--- config.mk ---
export PLATFORM = asap7
export DESIGN_NAME = shift_sequencer
export DESIGN_NICKNAME = d
export VERILOG_FILES = /design/src/rtl/shift_sequencer_pkg.sv /design/src/rtl/barrel_shifter.sv /design/src/rtl/shift_sequencer.sv
export SDC_FILE = /design/constraint.sdc
export NUM_CORES = 1
export LEC_CHECK = 0
export BUFFER_PORTS_ARGS = -buffer_cell BUFx4_ASAP7_75t_R
export CORE_MARGIN = 1
export CORE_UTILIZATION = 40
export CORNER = BC
export CTS_CLUSTER_SIZE = 10
export DETAILED_ROUTE_END_ITERATION = 6
export GPL_TIMING_DRIVEN = 0
export HOLD_SLACK_MARGIN = 2.0
export PLACE_DENSITY = 0.72
export SLEW_MARGIN = 20
export SYNTH_ARGS = -nofsm -noshare
export SYNTH_HDL_FRONTEND = slang
export SYNTH_SLANG_ARGS = --single-unit
--- constraint.sdc ---
# times in ps, capacitances in fF
create_clock -name clk -period 325 [get_ports clk]
set_clock_uncertainty 20 [all_clocks]
set_input_delay 32.5 -clock clk [delete_from_list [all_inputs] [get_ports clk]]
set_output_delay 32.5 -clock clk [all_outputs]
set_load 3 [all_outputs]
--- src/rtl/shift_sequencer_pkg.sv ---
// rtl/shift_sequencer_pkg.sv - shared constants, state encoding and pass-step helper
package shift_sequencer_pkg;

  localparam int DATA_W   = 8;
  localparam int AMT_W    = 5;
  localparam int STEP_MAX = 7;
  localparam int PASS_W   = 3;

  // 2'd3 is unused and is treated as idle by the decode
  localparam logic [1:0] ST_IDLE  = 2'd0;
  localparam logic [1:0] ST_SHIFT = 2'd1;
  localparam logic [1:0] ST_HOLD  = 2'd2;

  // Largest shift the 3-bit shifter can do this pass without overshooting
  function automatic logic [2:0] pass_step(input logic [AMT_W-1:0] rem);
    return (rem > AMT_W'(STEP_MAX)) ? 3'(STEP_MAX) : rem[2:0];
  endfunction

endpackage

--- src/rtl/barrel_shifter.sv ---
// rtl/barrel_shifter.sv - 8-bit logical barrel shifter, 0..7 positions, zero fill
module barrel_shifter #(
  parameter int W = 8
) (
  input  logic [W-1:0] din,
  input  logic [2:0]   shamt,
  input  logic         dir,
  output logic [W-1:0] dout
);

  // dir=1 shifts toward the MSB, dir=0 toward the LSB
  assign dout = dir ? (din << shamt) : (din >> shamt);

endmodule

--- src/rtl/shift_sequencer.sv ---
// rtl/shift_sequencer.sv - splits 0..31 shift commands into passes of at most 7
module shift_sequencer
  import shift_sequencer_pkg::*;
(
  input  logic              clk,
  input  logic              rst_n,
  input  logic              in_valid,
  output logic              in_ready,
  input  logic [DATA_W-1:0] in_data,
  input  logic [AMT_W-1:0]  in_amt,
  input  logic              in_dir,
  output logic              out_valid,
  input  logic              out_ready,
  output logic [DATA_W-1:0] out_data,
  output logic [PASS_W-1:0] out_passes,
  output logic              busy
);

  logic [1:0]        state_q, state_d;
  logic [DATA_W-1:0] data_q, data_d;
  logic [AMT_W-1:0]  rem_q, rem_d;
  logic              dir_q, dir_d;
  logic [PASS_W-1:0] passes_q, passes_d;

  logic [2:0]        step;
  logic [AMT_W-1:0]  rem_next;
  logic [DATA_W-1:0] bs_out;

  assign step     = pass_step(rem_q);
  assign rem_next = rem_q - {2'b00, step};

  barrel_shifter #(.W(DATA_W)) u_bs (
    .din   (data_q),
    .shamt (step),
    .dir   (dir_q),
    .dout  (bs_out)
  );

  // Next-state: latch command in idle, one shifter pass per cycle, hold until taken
  always_comb begin
    state_d  = state_q;
    data_d   = data_q;
    rem_d    = rem_q;
    dir_d    = dir_q;
    passes_d = passes_q;
    case (state_q)
      ST_SHIFT: begin
        data_d   = bs_out;
        rem_d    = rem_next;
        passes_d = passes_q + 3'd1;
        if (rem_next == '0) begin
          state_d = ST_HOLD;
        end
      end
      ST_HOLD: begin
        if (out_ready) begin
          state_d = ST_IDLE;
        end
      end
      default: begin
        state_d = ST_IDLE;
        if (in_valid) begin
          data_d   = in_data;
          dir_d    = in_dir;
          rem_d    = in_amt;
          passes_d = '0;
          state_d  = (in_amt == '0) ? ST_HOLD : ST_SHIFT;
        end
      end
    endcase
  end

  // State and datapath registers; reset drops any in-flight command
  always_ff @(posedge clk or negedge rst_n) begin
    if (!rst_n) begin
      state_q  <= ST_IDLE;
      data_q   <= '0;
      rem_q    <= '0;
      dir_q    <= 1'b0;
      passes_q <= '0;
    end else begin
      state_q  <= state_d;
      data_q   <= data_d;
      rem_q    <= rem_d;
      dir_q    <= dir_d;
      passes_q <= passes_d;
    end
  end

  assign busy       = (state_q == ST_SHIFT) || (state_q == ST_HOLD);
  assign in_ready   = !busy;
  assign out_valid  = (state_q == ST_HOLD);
  assign out_data   = data_q;
  assign out_passes = passes_q;

endmodule

==> results of run 1 <==
-- Yosys cell counts (all sizes together) --
cell type / count
DFFASRHQN: 19
NAND2: 18
OR5: 1
AO32: 9
AO222: 2
AOI211: 4
AOI21: 3
AND2: 9
AO22: 3
MAJ: 5
BUF: 13
OA211: 8
AOI22: 4
OR4: 1
NAND3: 2
AND4: 3
AO21: 20
OA21: 11
AOI221: 2
OR2: 5
OAI21: 1
OR3: 5
OA22: 3
TIEHI: 1
AO221: 6
INV: 24
AND3: 13
NOR2: 3
-- through the flow --
stage,cells,hold WS [ps],setup WS [ps],power (mW)
2_1_floorplan,216,-4.40,126,0.803
3_3_place_gp,305,18.4,115,0.941
3_5_place_dp,305,18.6,114,0.944
4_1_cts,314,4.83,99.3,1.01
5_1_grt,314,3.81,92.3,1.04
6_report,314,4.78,99.1,1.01
-- final cells by class --
type / count / area [µm²] / area share
inverters: 24 / 1.14 / 0.0359
multi-input cells: 141 / 15.6 / 0.493
repair buffers: 36 / 3.53 / 0.111
plain buffers: 13 / 1.22 / 0.0387
tie cells: 19 / 0.831 / 0.0262
clock buffers: 4 / 0.452 / 0.0143
well taps: 58 / 1.69 / 0.0534
flip-flops and latches: 19 / 7.20 / 0.227
-- kinds of logic (layout without fill, tap and decap cells) --
kind of cell             count (synthesis)  in the layout  synth area share
AO/OA/AOI/OAI                           76             76             0.360
buffers and inverters                   37             77            0.0936
AND/OR/NAND/NOR                         60             60             0.234
adder cells (fa/ha/maj)                  5              5            0.0260
flip-flops                              19             19             0.286
other                                    1             19           0.00173
-- worst paths after layout --
| path | slack [ps] | endpoint | startpoint |
|---|---|---|---|
| max | 99 | in_ready | state_q[0] |
| min | 5 | dir_q | in_dir |
| max reg2reg | 111 | out_data[2] | rem_q[3] |
| min reg2reg | 19 | out_passes[2] | out_passes[2] |
| max in group asynchronous | 260 | rem_q[0] | rst_n |
| min in group asynchronous | 9 | out_passes[1] | rst_n |
-- flip-flops by register name, indices dropped and copies added, names as in the netlist --
register    count
out_data        8
rem_q           5
out_passes      3
state_q         2
dir_q           1
-- power by group through the flow --
stage / Sequential (mW) / Combinational [mW] / Clock [mW]
2_1_floorplan: 0.193 / 0.610 / 0
3_3_place_gp: 0.199 / 0.742 / 0
3_5_place_dp: 0.199 / 0.744 / 0
4_1_cts: 0.196 / 0.748 / 0.0630
5_1_grt: 0.200 / 0.778 / 0.0656
6_report: 0.196 / 0.751 / 0.0627
-- tightest hold or removal path: cells and delay by family --
| kind | cells | cell delay [ps] |
|---|---|---|
| buffers and inverters | 2 | 27 |
| AOI/OAI and AO/OA | 1 | 15 |
-- metal layers --
| layer | up-vias | share of wire | track usage |
|---|---|---|---|
| M7 | - | 0 | 0 |
| M6 | 0 | 0 | 0 |
| M5 | 0 | 0.024 | 0.0190 |
| M4 | 19 | 0.11 | 0.0145 |
| M3 | 163 | 0.49 | 0.152 |
| M2 | 1232 | 0.37 | 0.184 |
| M1 | 825 | - | - |
==> metrics, run 1 <==
result of the run=complete, no violations; H-tree lvl count=1; upper clock frequency limit=~4.4 GHz; global placer's final weighted congestion=between 0.5 and 0.6; largest incremental delay on the critical path=about 42 ps; startpoint class of the critical path=register; count of fill cells added during filler insertion=around 380; floorplan die width=~9.9 µm; worst slew slack as a fraction of its limit=0.802; routed length per placed instance=about 2 µm; portion of synthesized cell area occupied by the leading cell type=0.286; final setup vio count=0; Crit path depth=6; required time of the critical path=approximately 270 ps; number of remaining DRC errors=0; arrival time at the worst endpoint=between 150 and 200 ps; routed length on M2=228 µm; Clock Sinks=19; maximum fanout encountered on the critical timing path=8; fraction of final layout cells sized beyond drive strength 1=0.414; flip-flop and latch count after synthesis=19; overall track demand over capacity in global routing=0.0762; Post-Layout Inst Area=between 30 and 40 µm²; max cap viols=0; Max Transition Viols Final=0; detailed-router iteration count before antenna repair=4; area growth from synthesis to layout=25.6%; Num CTS Buffers=3; Tightest Pin Transition=63.3 ps; unrepaired setup endpoints after global routing=no; Post-CTS Repair Setup Buffers=0; input/output buffers=31; antenna diode count=0; Leakage Power=16.6 nW; gate family responsible for the most delay along the worst path=buffers and inverters; Root Buffer Master=BUFx2_ASAP7_75t_R; maximum number of pins on one net before global-route repair=20; Power per Cell Area=roughly 32000 nW/µm²; final critical path time including I/O delays and setup=roughly 230 ps; number of cells traversed by the worst register-to-register path=6; Post-Synthesis Cells=just under 200; Post-DP Area=about 31 µm²; relative contribution of the clock network to total power=0.062; via count of the first global-routing pass=approximately 2000; I/O pins=32; combinational cell fraction of total power=0.744; cell types with the largest area share after synthesis=DFFASRHQNx1_ASAP7_75t_R (29%), AO21x1_ASAP7_75t_R (6.9%), NAND2x1_ASAP7_75t_R (5.9%); count of cells resized by post-cts repair=0; fraction of power spent switching nets=0.463; TritonCTS clock tree=built; post-DP HPWL=approximately 470 µm; most frequent standard cell in the layout excluding fill and tap cells=BUFx4_ASAP7_75t_R; number of buffers on the longest clock path=2; Setup TNS=0 ps; cell area after technology mapping=25.2 µm²; chain of cells forming the critical path=BUFx2 -> INVx3 -> NAND2x1 -> NAND2x2 -> INVx2 -> BUFx4; Hold Fails Final Rpt=0; Via-to-Cell Ratio=roughly 7; category of the worst setup path capture point=output port; sequential element share of the synthesized area=0.286; sum of buffers and inverters on the critical path=4; leading cell types in the layout, fill and taps excluded=BUFx4_ASAP7_75t_R (31), INVx1_ASAP7_75t_R (20), AO21x1_ASAP7_75t_R (20); clock-pin slew of the registers on the worst-case setup and hold paths=~26 ps; Clock Latency Late Sink=around 35 ps; DRC violation total after the first TritonRoute iteration=79; total wire length after detailed routing=between 600 and 700 µm; residual overflow from global routing=0; path type of the worst min-delay path=in2reg; number of nets still failing antenna checks after routing=0; IR drop worst, VDD=between 4000 and 5000 µV; share of the cycle needed by the critical path after routing=0.695; P_int=542 µW; Worst Path Class, Setup=reg2out; average cell area after synthesis=0.127 µm²; global-route wire length before repair=a little under 1 mm; layout net count=275; power dissipated by switching net loads=about 470 µW; Hold Path Stages=3; cell taking the most area after synthesis=DFFASRHQNx1_ASAP7_75t_R; number of distinct library cell variants in the gate-level netlist after synthesis=37; M3 wire len=about 300 µm; routed wire length on M4=roughly 68 µm; final design utilization=0.513; Synthesis Warnings=1; share of total power in sequential cells=0.194; post-cts hold buffer count=5; cell row count=29; critical path's slowest cell=DFFASRHQNx1_ASAP7_75t_R; Die Area=98.8 µm²; Die Height=approximately 9.9 µm; starting density of the core=0.409; area of the placeable core=roughly 62 µm²; total number of vias=~2200
(Power assumes the default switching activity.)
==> run 2: changes to the inputs <==
Settings changed: PLACE_DENSITY 0.72 to 0.75.
Clock period 325 ps to 190 ps, I/O delays scaled along.
==> run 2 against run 1 <==
  * The run now ends with negative setup slack unresolved
  * Largest cell class unchanged
  * Global-route usage increased by 0.99 points
  * Critical path depth increased by 1
  * Hold slack got worse by 1.3 ps
==> metrics, run 2 (synthesis gave the netlist of run 1 again) <==
Clock Sinks=19 (unchanged); critical path's slowest cell=DFFASRHQNx1_ASAP7_75t_R (unchanged); Max Transition Viols Final=0 (unchanged); clock-pin slew of the registers on the worst-case setup and hold paths=28 ps (was 26 ps); gate family responsible for the most delay along the worst path=compound AO/OA/AOI/OAI gates (was buffers and inverters); upper clock frequency limit=between 4 and 5 GHz; H-tree lvl count=1 (unchanged); detailed-router iteration count before antenna repair=3 (was 4); Most Used Layer, Global Route=M2 (unchanged); M2 global-route usage=0.191 (was 0.184); leading cell types in the layout, fill and taps excluded=BUFx2_ASAP7_75t_R (30), BUFx4_ASAP7_75t_R (28), BUFx3_ASAP7_75t_R (20) (was BUFx4_ASAP7_75t_R (31), INVx1_ASAP7_75t_R (20), AO21x1_ASAP7_75t_R (20)); maximum fanout encountered on the critical timing path=5 (was 8); unrepaired setup endpoints after global routing=yes (was no); I/O pins=32 (unchanged); category of the worst setup path capture point=register (was output port); total power after layout=1.97 mW (was 1.01 mW); max cap viols=0 (unchanged); chain of cells forming the critical path=BUFx3 -> BUFx6f -> AND4x1 -> AOI211x1 -> AO221x1 -> AO21x1 -> AO32x1 (was BUFx2 -> INVx3 -> NAND2x1 -> NAND2x2 -> INVx2 -> BUFx4); arrival time at the worst endpoint=223 ps (was 173 ps); input/output buffers=31 (unchanged); Die Area=98.8 µm² (unchanged); number of remaining DRC errors=0 (unchanged); Worst Path Class, Setup=reg2reg (was reg2out); number of non-filler instances in the completed layout=352 (was 314); Hold Fails Final Rpt=0 (unchanged); startpoint class of the critical path=register (unchanged); M3 Resource Use GR=0.179 (was 0.152); largest incremental delay on the critical path=47 ps (was 42 ps); sum of buffers and inverters on the critical path=2 (was 4); M4 Usage GRT=0.0190 (was 0.0145); Power per Cell Area=54400 nW/µm² (was 31900 nW/µm²); starting density of the core=0.409 (unchanged); Post-Layout Inst Area=36.2 µm² (was 31.7 µm²); area of the placeable core=61.7 µm² (unchanged); worst slew slack as a fraction of its limit=0.788 (was 0.802); IR drop worst, VDD=8960 µV (was 4650 µV); number of flip-flops in the largest register=8 (unchanged); total wire length after detailed routing=708 µm (was 617 µm); worst-case setup slack after placement=-13.2 ps (was 114 ps); post-route worst setup slack=-18.6 ps (was 99.1 ps); fraction of final layout cells sized beyond drive strength 1=0.527 (was 0.414); global placer's final weighted congestion=0.556 (was 0.560); TritonCTS clock tree=built (unchanged); via count of the first global-routing pass=2279 (was 2004); global-route wire length before repair=1.08 mm (was 971 µm); most frequent standard cell in the layout excluding fill and tap cells=BUFx2_ASAP7_75t_R (was BUFx4_ASAP7_75t_R); Clock Latency Late Sink=36 ps (was 35 ps); path type of the worst min-delay path=in2reg (unchanged); Post-DP Area=31.3 µm² (was 30.9 µm²); number of buffers on the longest clock path=2 (unchanged); antenna diode count=0 (unchanged); share of the cycle needed by the critical path after routing=1.10; final setup vio count=11 (was 0); maximum number of pins on one net before global-route repair=20 (unchanged); Placed Cells incl. Taps=305 (unchanged); number of nets still failing antenna checks after routing=0 (unchanged); Die Height=9.94 µm (unchanged); Root Buffer Master=BUFx2_ASAP7_75t_R (unchanged); floorplan die width=9.94 µm (unchanged); total number of vias=2469 (was 2239); cell row count=29 (unchanged); final critical path time including I/O delays and setup=between 200 and 250 ps; result of the run=complete, but fails checks (was complete, no violations); required time of the critical path=204 ps (was 273 ps); area growth from synthesis to layout=43.5% (was 25.6%); residual overflow from global routing=0 (unchanged); layout net count=313 (was 275); final design utilization=0.586 (was 0.513); worst hold slack=3.44 ps (was 4.78 ps); Setup TNS=-120 ps (was 0 ps); routed length per placed instance=2.01 µm (was 1.96 µm); violated checks=negative setup slack; DRC violation total after the first TritonRoute iteration=71 (was 79); post-DP HPWL=474 µm (about the same); Tightest Pin Transition=67.9 ps (was 63.3 ps); Num CTS Buffers=3 (unchanged); Leakage Power=20.7 nW (was 16.6 nW); Via-to-Cell Ratio=7.01 (was 7.13); overall track demand over capacity in global routing=0.0861 (was 0.0762)
-- run 2: cell count changes in the layout (fill, tap and decap cells not counted), sizes merged --
cell,previous run,this run
BUF,53,91
-- run 2: final timing paths --
path	start	to	slack (ps)	cells after the start
max reg2reg	rem_q[0]	out_data[4]	-19	7
max	rem_q[0]	out_data[4]	-19	7
min	in_amt[2]	rem_q[2]	3	4
min reg2reg	out_passes[2]	out_passes[2]	20	1
min in group asynchronous	rst_n	rem_q[1]	7	4
max in group asynchronous	rst_n	rem_q[3]	126	4
-- run 2: layout make-up --
type	instances	area, µm²
Multi-Input combinational cell	141	16.5
Buffer	13	1.41
Fill cell	337	25.5
Inverter	24	1.25
Clock buffer	4	0.452
Sequential cell	19	7.20
Timing Repair Buffer	74	6.85
Tap cell	58	1.69
Tie cell	19	0.831
-- run 2: timing repair --
| action | in CTS | in global routing |
|---|---|---|
| gates cloned | 2 | 0 |
| pin swaps | 7 | 4 |
| endpoints found under the hold margin | 34 | 1 |
| setup endpoints to repair | 17 | 16 |
| setup buffers | 13 | 6 |
| resized for setup | 17 | 11 |
| hold buffers | 21 | 1 |
-- run 2: where the power goes --
group	switching [mW]	internal [mW]
Combinational	0.755	0.765
Sequential	0.0795	0.260
Clock	0.0542	0.0571
Total	0.888	1.08
-- run 2: metal layers --
metal	share of wire	wire length, µm	vias up
M1	-	-	901
M4	0.13	91	33
M7	0	0	-
M5	0.037	26	0
M2	0.34	242	1327
M6	0	0	0
M3	0.49	348	208
-- run 2: worst min-delay path, stage by stage --
cell and delay (ps):
BUFx2_ASAP7_75t_R 10, BUFx4_ASAP7_75t_R 17, AO32x1_ASAP7_75t_R 13, AO22x1_ASAP7_75t_R 15
==> run 3: changes to the inputs <==
Settings changed: ABC_AREA set to 1, GPL_TIMING_DRIVEN 0 to unset, PLACE_DENSITY 0.75 to 0.74.
==> run 3 against run 2 <==
  * The run still ends with negative setup slack unresolved
  * Combinational power rose by 21%
  * Clock power fell by 23%
  * Utilization rose by 5.2 points
  * Via count rose by 5.0%
  * Critical endpoint is now out_data[7]
==> metrics, run 3 <==
floorplan die width=10.3 µm (was 9.94 µm); layout net count=385 (was 313); ranking of synthesized cells by instance count=OAI21x1_ASAP7_75t_R (37), INVx1_ASAP7_75t_R (35), AOI21x1_ASAP7_75t_R (29), NOR2x1_ASAP7_75t_R (22), NAND2x1_ASAP7_75t_R (20) (was AO21x1_ASAP7_75t_R (20), INVx1_ASAP7_75t_R (20), DFFASRHQNx1_ASAP7_75t_R (19), NAND2x1_ASAP7_75t_R (17), OA21x2_ASAP7_75t_R (11)); Power per Cell Area=53000 nW/µm² (was 54400 nW/µm²); global placer's final weighted congestion=0.567 (was 0.556); number of flip-flops in the largest register=8 (unchanged); chain of cells forming the critical path=BUFx3 -> NOR2x2 -> BUFx6f -> NAND2x2 -> NOR2x2 -> BUFx3 -> AOI21x1 -> NAND2x1 -> NOR2x1 -> AOI21x1 (was BUFx3 -> BUFx6f -> AND4x1 -> AOI211x1 -> AO221x1 -> AO21x1 -> AO32x1); critical path's slowest cell=DFFASRHQNx1_ASAP7_75t_R (unchanged); area growth from synthesis to layout=55.4% (was 43.5%); path type of the worst min-delay path=in2async (was in2reg); final critical path time including I/O delays and setup=204 ps (was 209 ps); flip-flop and latch count after synthesis=19 (unchanged); Worst Path Class, Setup=reg2reg (unchanged); category of the worst setup path capture point=register (unchanged); cell row count=30 (was 29); global-route wire length before repair=1.16 mm (was 1.08 mm); Max Transition Viols Final=0 (unchanged); Num CTS Buffers=3 (unchanged); Die Area=106 µm² (was 98.8 µm²); area of the multi-input gates=18.4 µm² (was 16.5 µm²); final setup vio count=15 (was 11); unrepaired setup endpoints after global routing=yes (unchanged); cell area after technology mapping=27.5 µm² (was 25.2 µm²); startpoint class of the critical path=register (unchanged); maximum number of pins on one net before global-route repair=20 (unchanged); cell types with the largest area share after synthesis=DFFASRHQNx1_ASAP7_75t_R (26%), OAI21x1_ASAP7_75t_R (16%), AOI21x1_ASAP7_75t_R (12%) (was DFFASRHQNx1_ASAP7_75t_R (29%), AO21x1_ASAP7_75t_R (6.9%), NAND2x1_ASAP7_75t_R (5.9%)); post-DP HPWL=516 µm (was 474 µm); sequential cell area=7.20 µm² (unchanged); clock-pin slew of the registers on the worst-case setup and hold paths=31 ps (was 28 ps); Root Buffer Master=BUFx2_ASAP7_75t_R (unchanged); maximum fanout encountered on the critical timing path=3 (was 5); I/O pins=32 (unchanged); total number of vias=2593 (was 2469); number of buffers on the longest clock path=2 (unchanged); result of the run=complete, but fails checks (unchanged); overall track demand over capacity in global routing=0.0840 (was 0.0861); worst-case setup slack after placement=-10.3 ps (was -13.2 ps); Setup TNS=-128 ps (was -120 ps); sum of buffers and inverters on the critical path=3 (was 2); number of distinct library cell variants in the gate-level netlist after synthesis=28 (was 37); Post-Synthesis Cells=228 (was 198); primary flip-flop cell chosen by synthesis mapping=DFFASRHQNx1_ASAP7_75t_R (unchanged); post-route worst setup slack=-14.3 ps (was -18.6 ps); Via-to-Cell Ratio=6.09 (was 7.01); count leader, synth=OAI21x1_ASAP7_75t_R; gate family responsible for the most delay along the worst path=simple AND/OR/NAND/NOR gates (was compound AO/OA/AOI/OAI gates); number of remaining DRC errors=0 (unchanged); required time of the critical path=195 ps (was 204 ps); residual overflow from global routing=0 (unchanged); Clock Sinks=19 (unchanged); max cap viols=0 (unchanged); portion of synthesized cell area occupied by the leading cell type=0.262 (was 0.286); Leakage Power=25.4 nW (was 20.7 nW); arrival time at the worst endpoint=209 ps (was 223 ps); Async S/R FF share, synth=1.00 (unchanged); Tightest Pin Transition=68.5 ps (was 67.9 ps); violated checks=negative setup slack (unchanged); largest incremental delay on the critical path=51 ps (was 47 ps); IR drop worst, VDD=9850 µV (was 8960 µV); input/output buffers=31 (unchanged); DRC violation total after the first TritonRoute iteration=20 (was 71); Synthesis Warnings=1 (unchanged); leading cell types in the layout, fill and taps excluded=BUFx3_ASAP7_75t_R (43), OAI21x1_ASAP7_75t_R (37), AOI21x1_ASAP7_75t_R (29), BUFx2_ASAP7_75t_R (29), BUFx4_ASAP7_75t_R (28) (was BUFx2_ASAP7_75t_R (30), BUFx4_ASAP7_75t_R (28), BUFx3_ASAP7_75t_R (20)); number of nets still failing antenna checks after routing=0 (unchanged); worst slew slack as a fraction of its limit=0.786 (was 0.788); area of the placeable core=66.9 µm² (was 61.7 µm²); count of fill cells added during filler insertion=295 (was 337); H-tree lvl count=1 (unchanged); Hold Fails Final Rpt=0 (unchanged); Die Height=10.3 µm (was 9.94 µm); sequential element share of the synthesized area=0.262 (was 0.286); via count of the first global-routing pass=2501 (was 2279); share of the cycle needed by the critical path after routing=1.08 (was 1.10); cell taking the most area after synthesis=DFFASRHQNx1_ASAP7_75t_R (unchanged); starting density of the core=0.411 (was 0.409); most frequent standard cell in the layout excluding fill and tap cells=BUFx3_ASAP7_75t_R (was BUFx2_ASAP7_75t_R); detailed-router iteration count before antenna repair=2 (was 3); average cell area after synthesis=0.121 µm² (was 0.127 µm²); routed length per placed instance=1.72 µm (was 2.01 µm); fraction of final layout cells sized beyond drive strength 1=0.464 (was 0.527); Clock Latency Late Sink=37 ps (was 36 ps); antenna diode count=0 (unchanged); upper clock frequency limit=4.90 GHz (was 4.79 GHz); TritonCTS clock tree=built (unchanged); total wire length after detailed routing=734 µm (was 708 µm)
==> run 3: routing by layer <==
layer	GRT usage	up-vias	wire (µm)
M1	-	1010	-
M2	0.181	1401	249
M3	0.186	158	395
M4	0.0127	24	68
M5	0.0238	0	21
M6	0	0	0
M7	0	-	0
==> run 3: layout make-up <==
cell class / instances / area share
flip-flops and latches: 19 / 0.169
clock buffers: 3 / 0.00512
multi-input cells: 164 / 0.431
well taps: 60 / 0.0410
clock inverters: 1 / 0.00205
tie cells: 19 / 0.0195
repair buffers: 123 / 0.288
inverters: 37 / 0.0444
==> run 3: power by group <==
part           internal, mW  total, mW  switching, mW
Clock                0.0253     0.0852         0.0598
Sequential            0.264      0.340         0.0759
Combinational         0.857       1.84          0.981
Total                  1.15       2.26           1.12
==> run 3: cell families (layout without fill, tap and decap cells) <==
| group | count (synthesis) | after routing | synth area share |
|---|---|---|---|
| AOI/OAI and AO/OA | 88 | 88 | 0.362 |
| DFF | 19 | 19 | 0.262 |
| other | 1 | 19 | 0.00159 |
| and+or+nand+nor | 76 | 76 | 0.282 |
| buffers and inverters | 44 | 164 | 0.0923 |
==> run 3: per-stage QoR <==
stage | utilization | cell area, µm² | cells | power, mW | hold WS (ps)
2_1_floorplan | - | 28.5 | 246 | 1.43 | -17.9
3_3_place_gp | 0.558 | 37.3 | 377 | 1.88 | 8.09
3_5_place_dp | 0.558 | 37.3 | 377 | 1.89 | 8.09
4_1_cts | 0.621 | 41.6 | 419 | 2.15 | 2.29
5_1_grt | 0.638 | 42.7 | 426 | 2.34 | 3.33
6_report | 0.638 | 42.7 | 426 | 2.26 | 1.89
==> run 3: final timing paths <==
check | depth (start not counted) | from | endpoint | slack, ps
min in group clk | 5 | in_data[4] | out_data[4] | 3
worst min-delay path | 4 | rst_n | out_passes[2] | 2
worst min register to register | 2 | out_passes[2] | out_passes[2] | 32
max in group asynchronous | 4 | rst_n | out_data[5] | 127
worst max register to register | 10 | state_q[0] | out_data[7] | -14
worst max-delay path | 10 | state_q[0] | out_data[7] | -14
==> run 3: worst reg2reg max path, stage delays in order, from the launching register on <==
cell and delay [ps]:
DFFASRHQNx1_ASAP7_75t_R 51, BUFx3_ASAP7_75t_R 19, NOR2x2_ASAP7_75t_R 9, BUFx6f_ASAP7_75t_R 15, NAND2x2_ASAP7_75t_R 9, NOR2x2_ASAP7_75t_R 12
BUFx3_ASAP7_75t_R 15, AOI21x1_ASAP7_75t_R 8, NAND2x1_ASAP7_75t_R 12, NOR2x1_ASAP7_75t_R 11, AOI21x1_ASAP7_75t_R 10
==> run 3: repair_timing <==
action	4_1_cts	5_1_grt
endpoints found under the hold margin	34	0
setup buffers	12	7
hold buffers	26	0
resized for setup	27	16
pin swaps	22	4
endpoints found under the setup margin	17	19
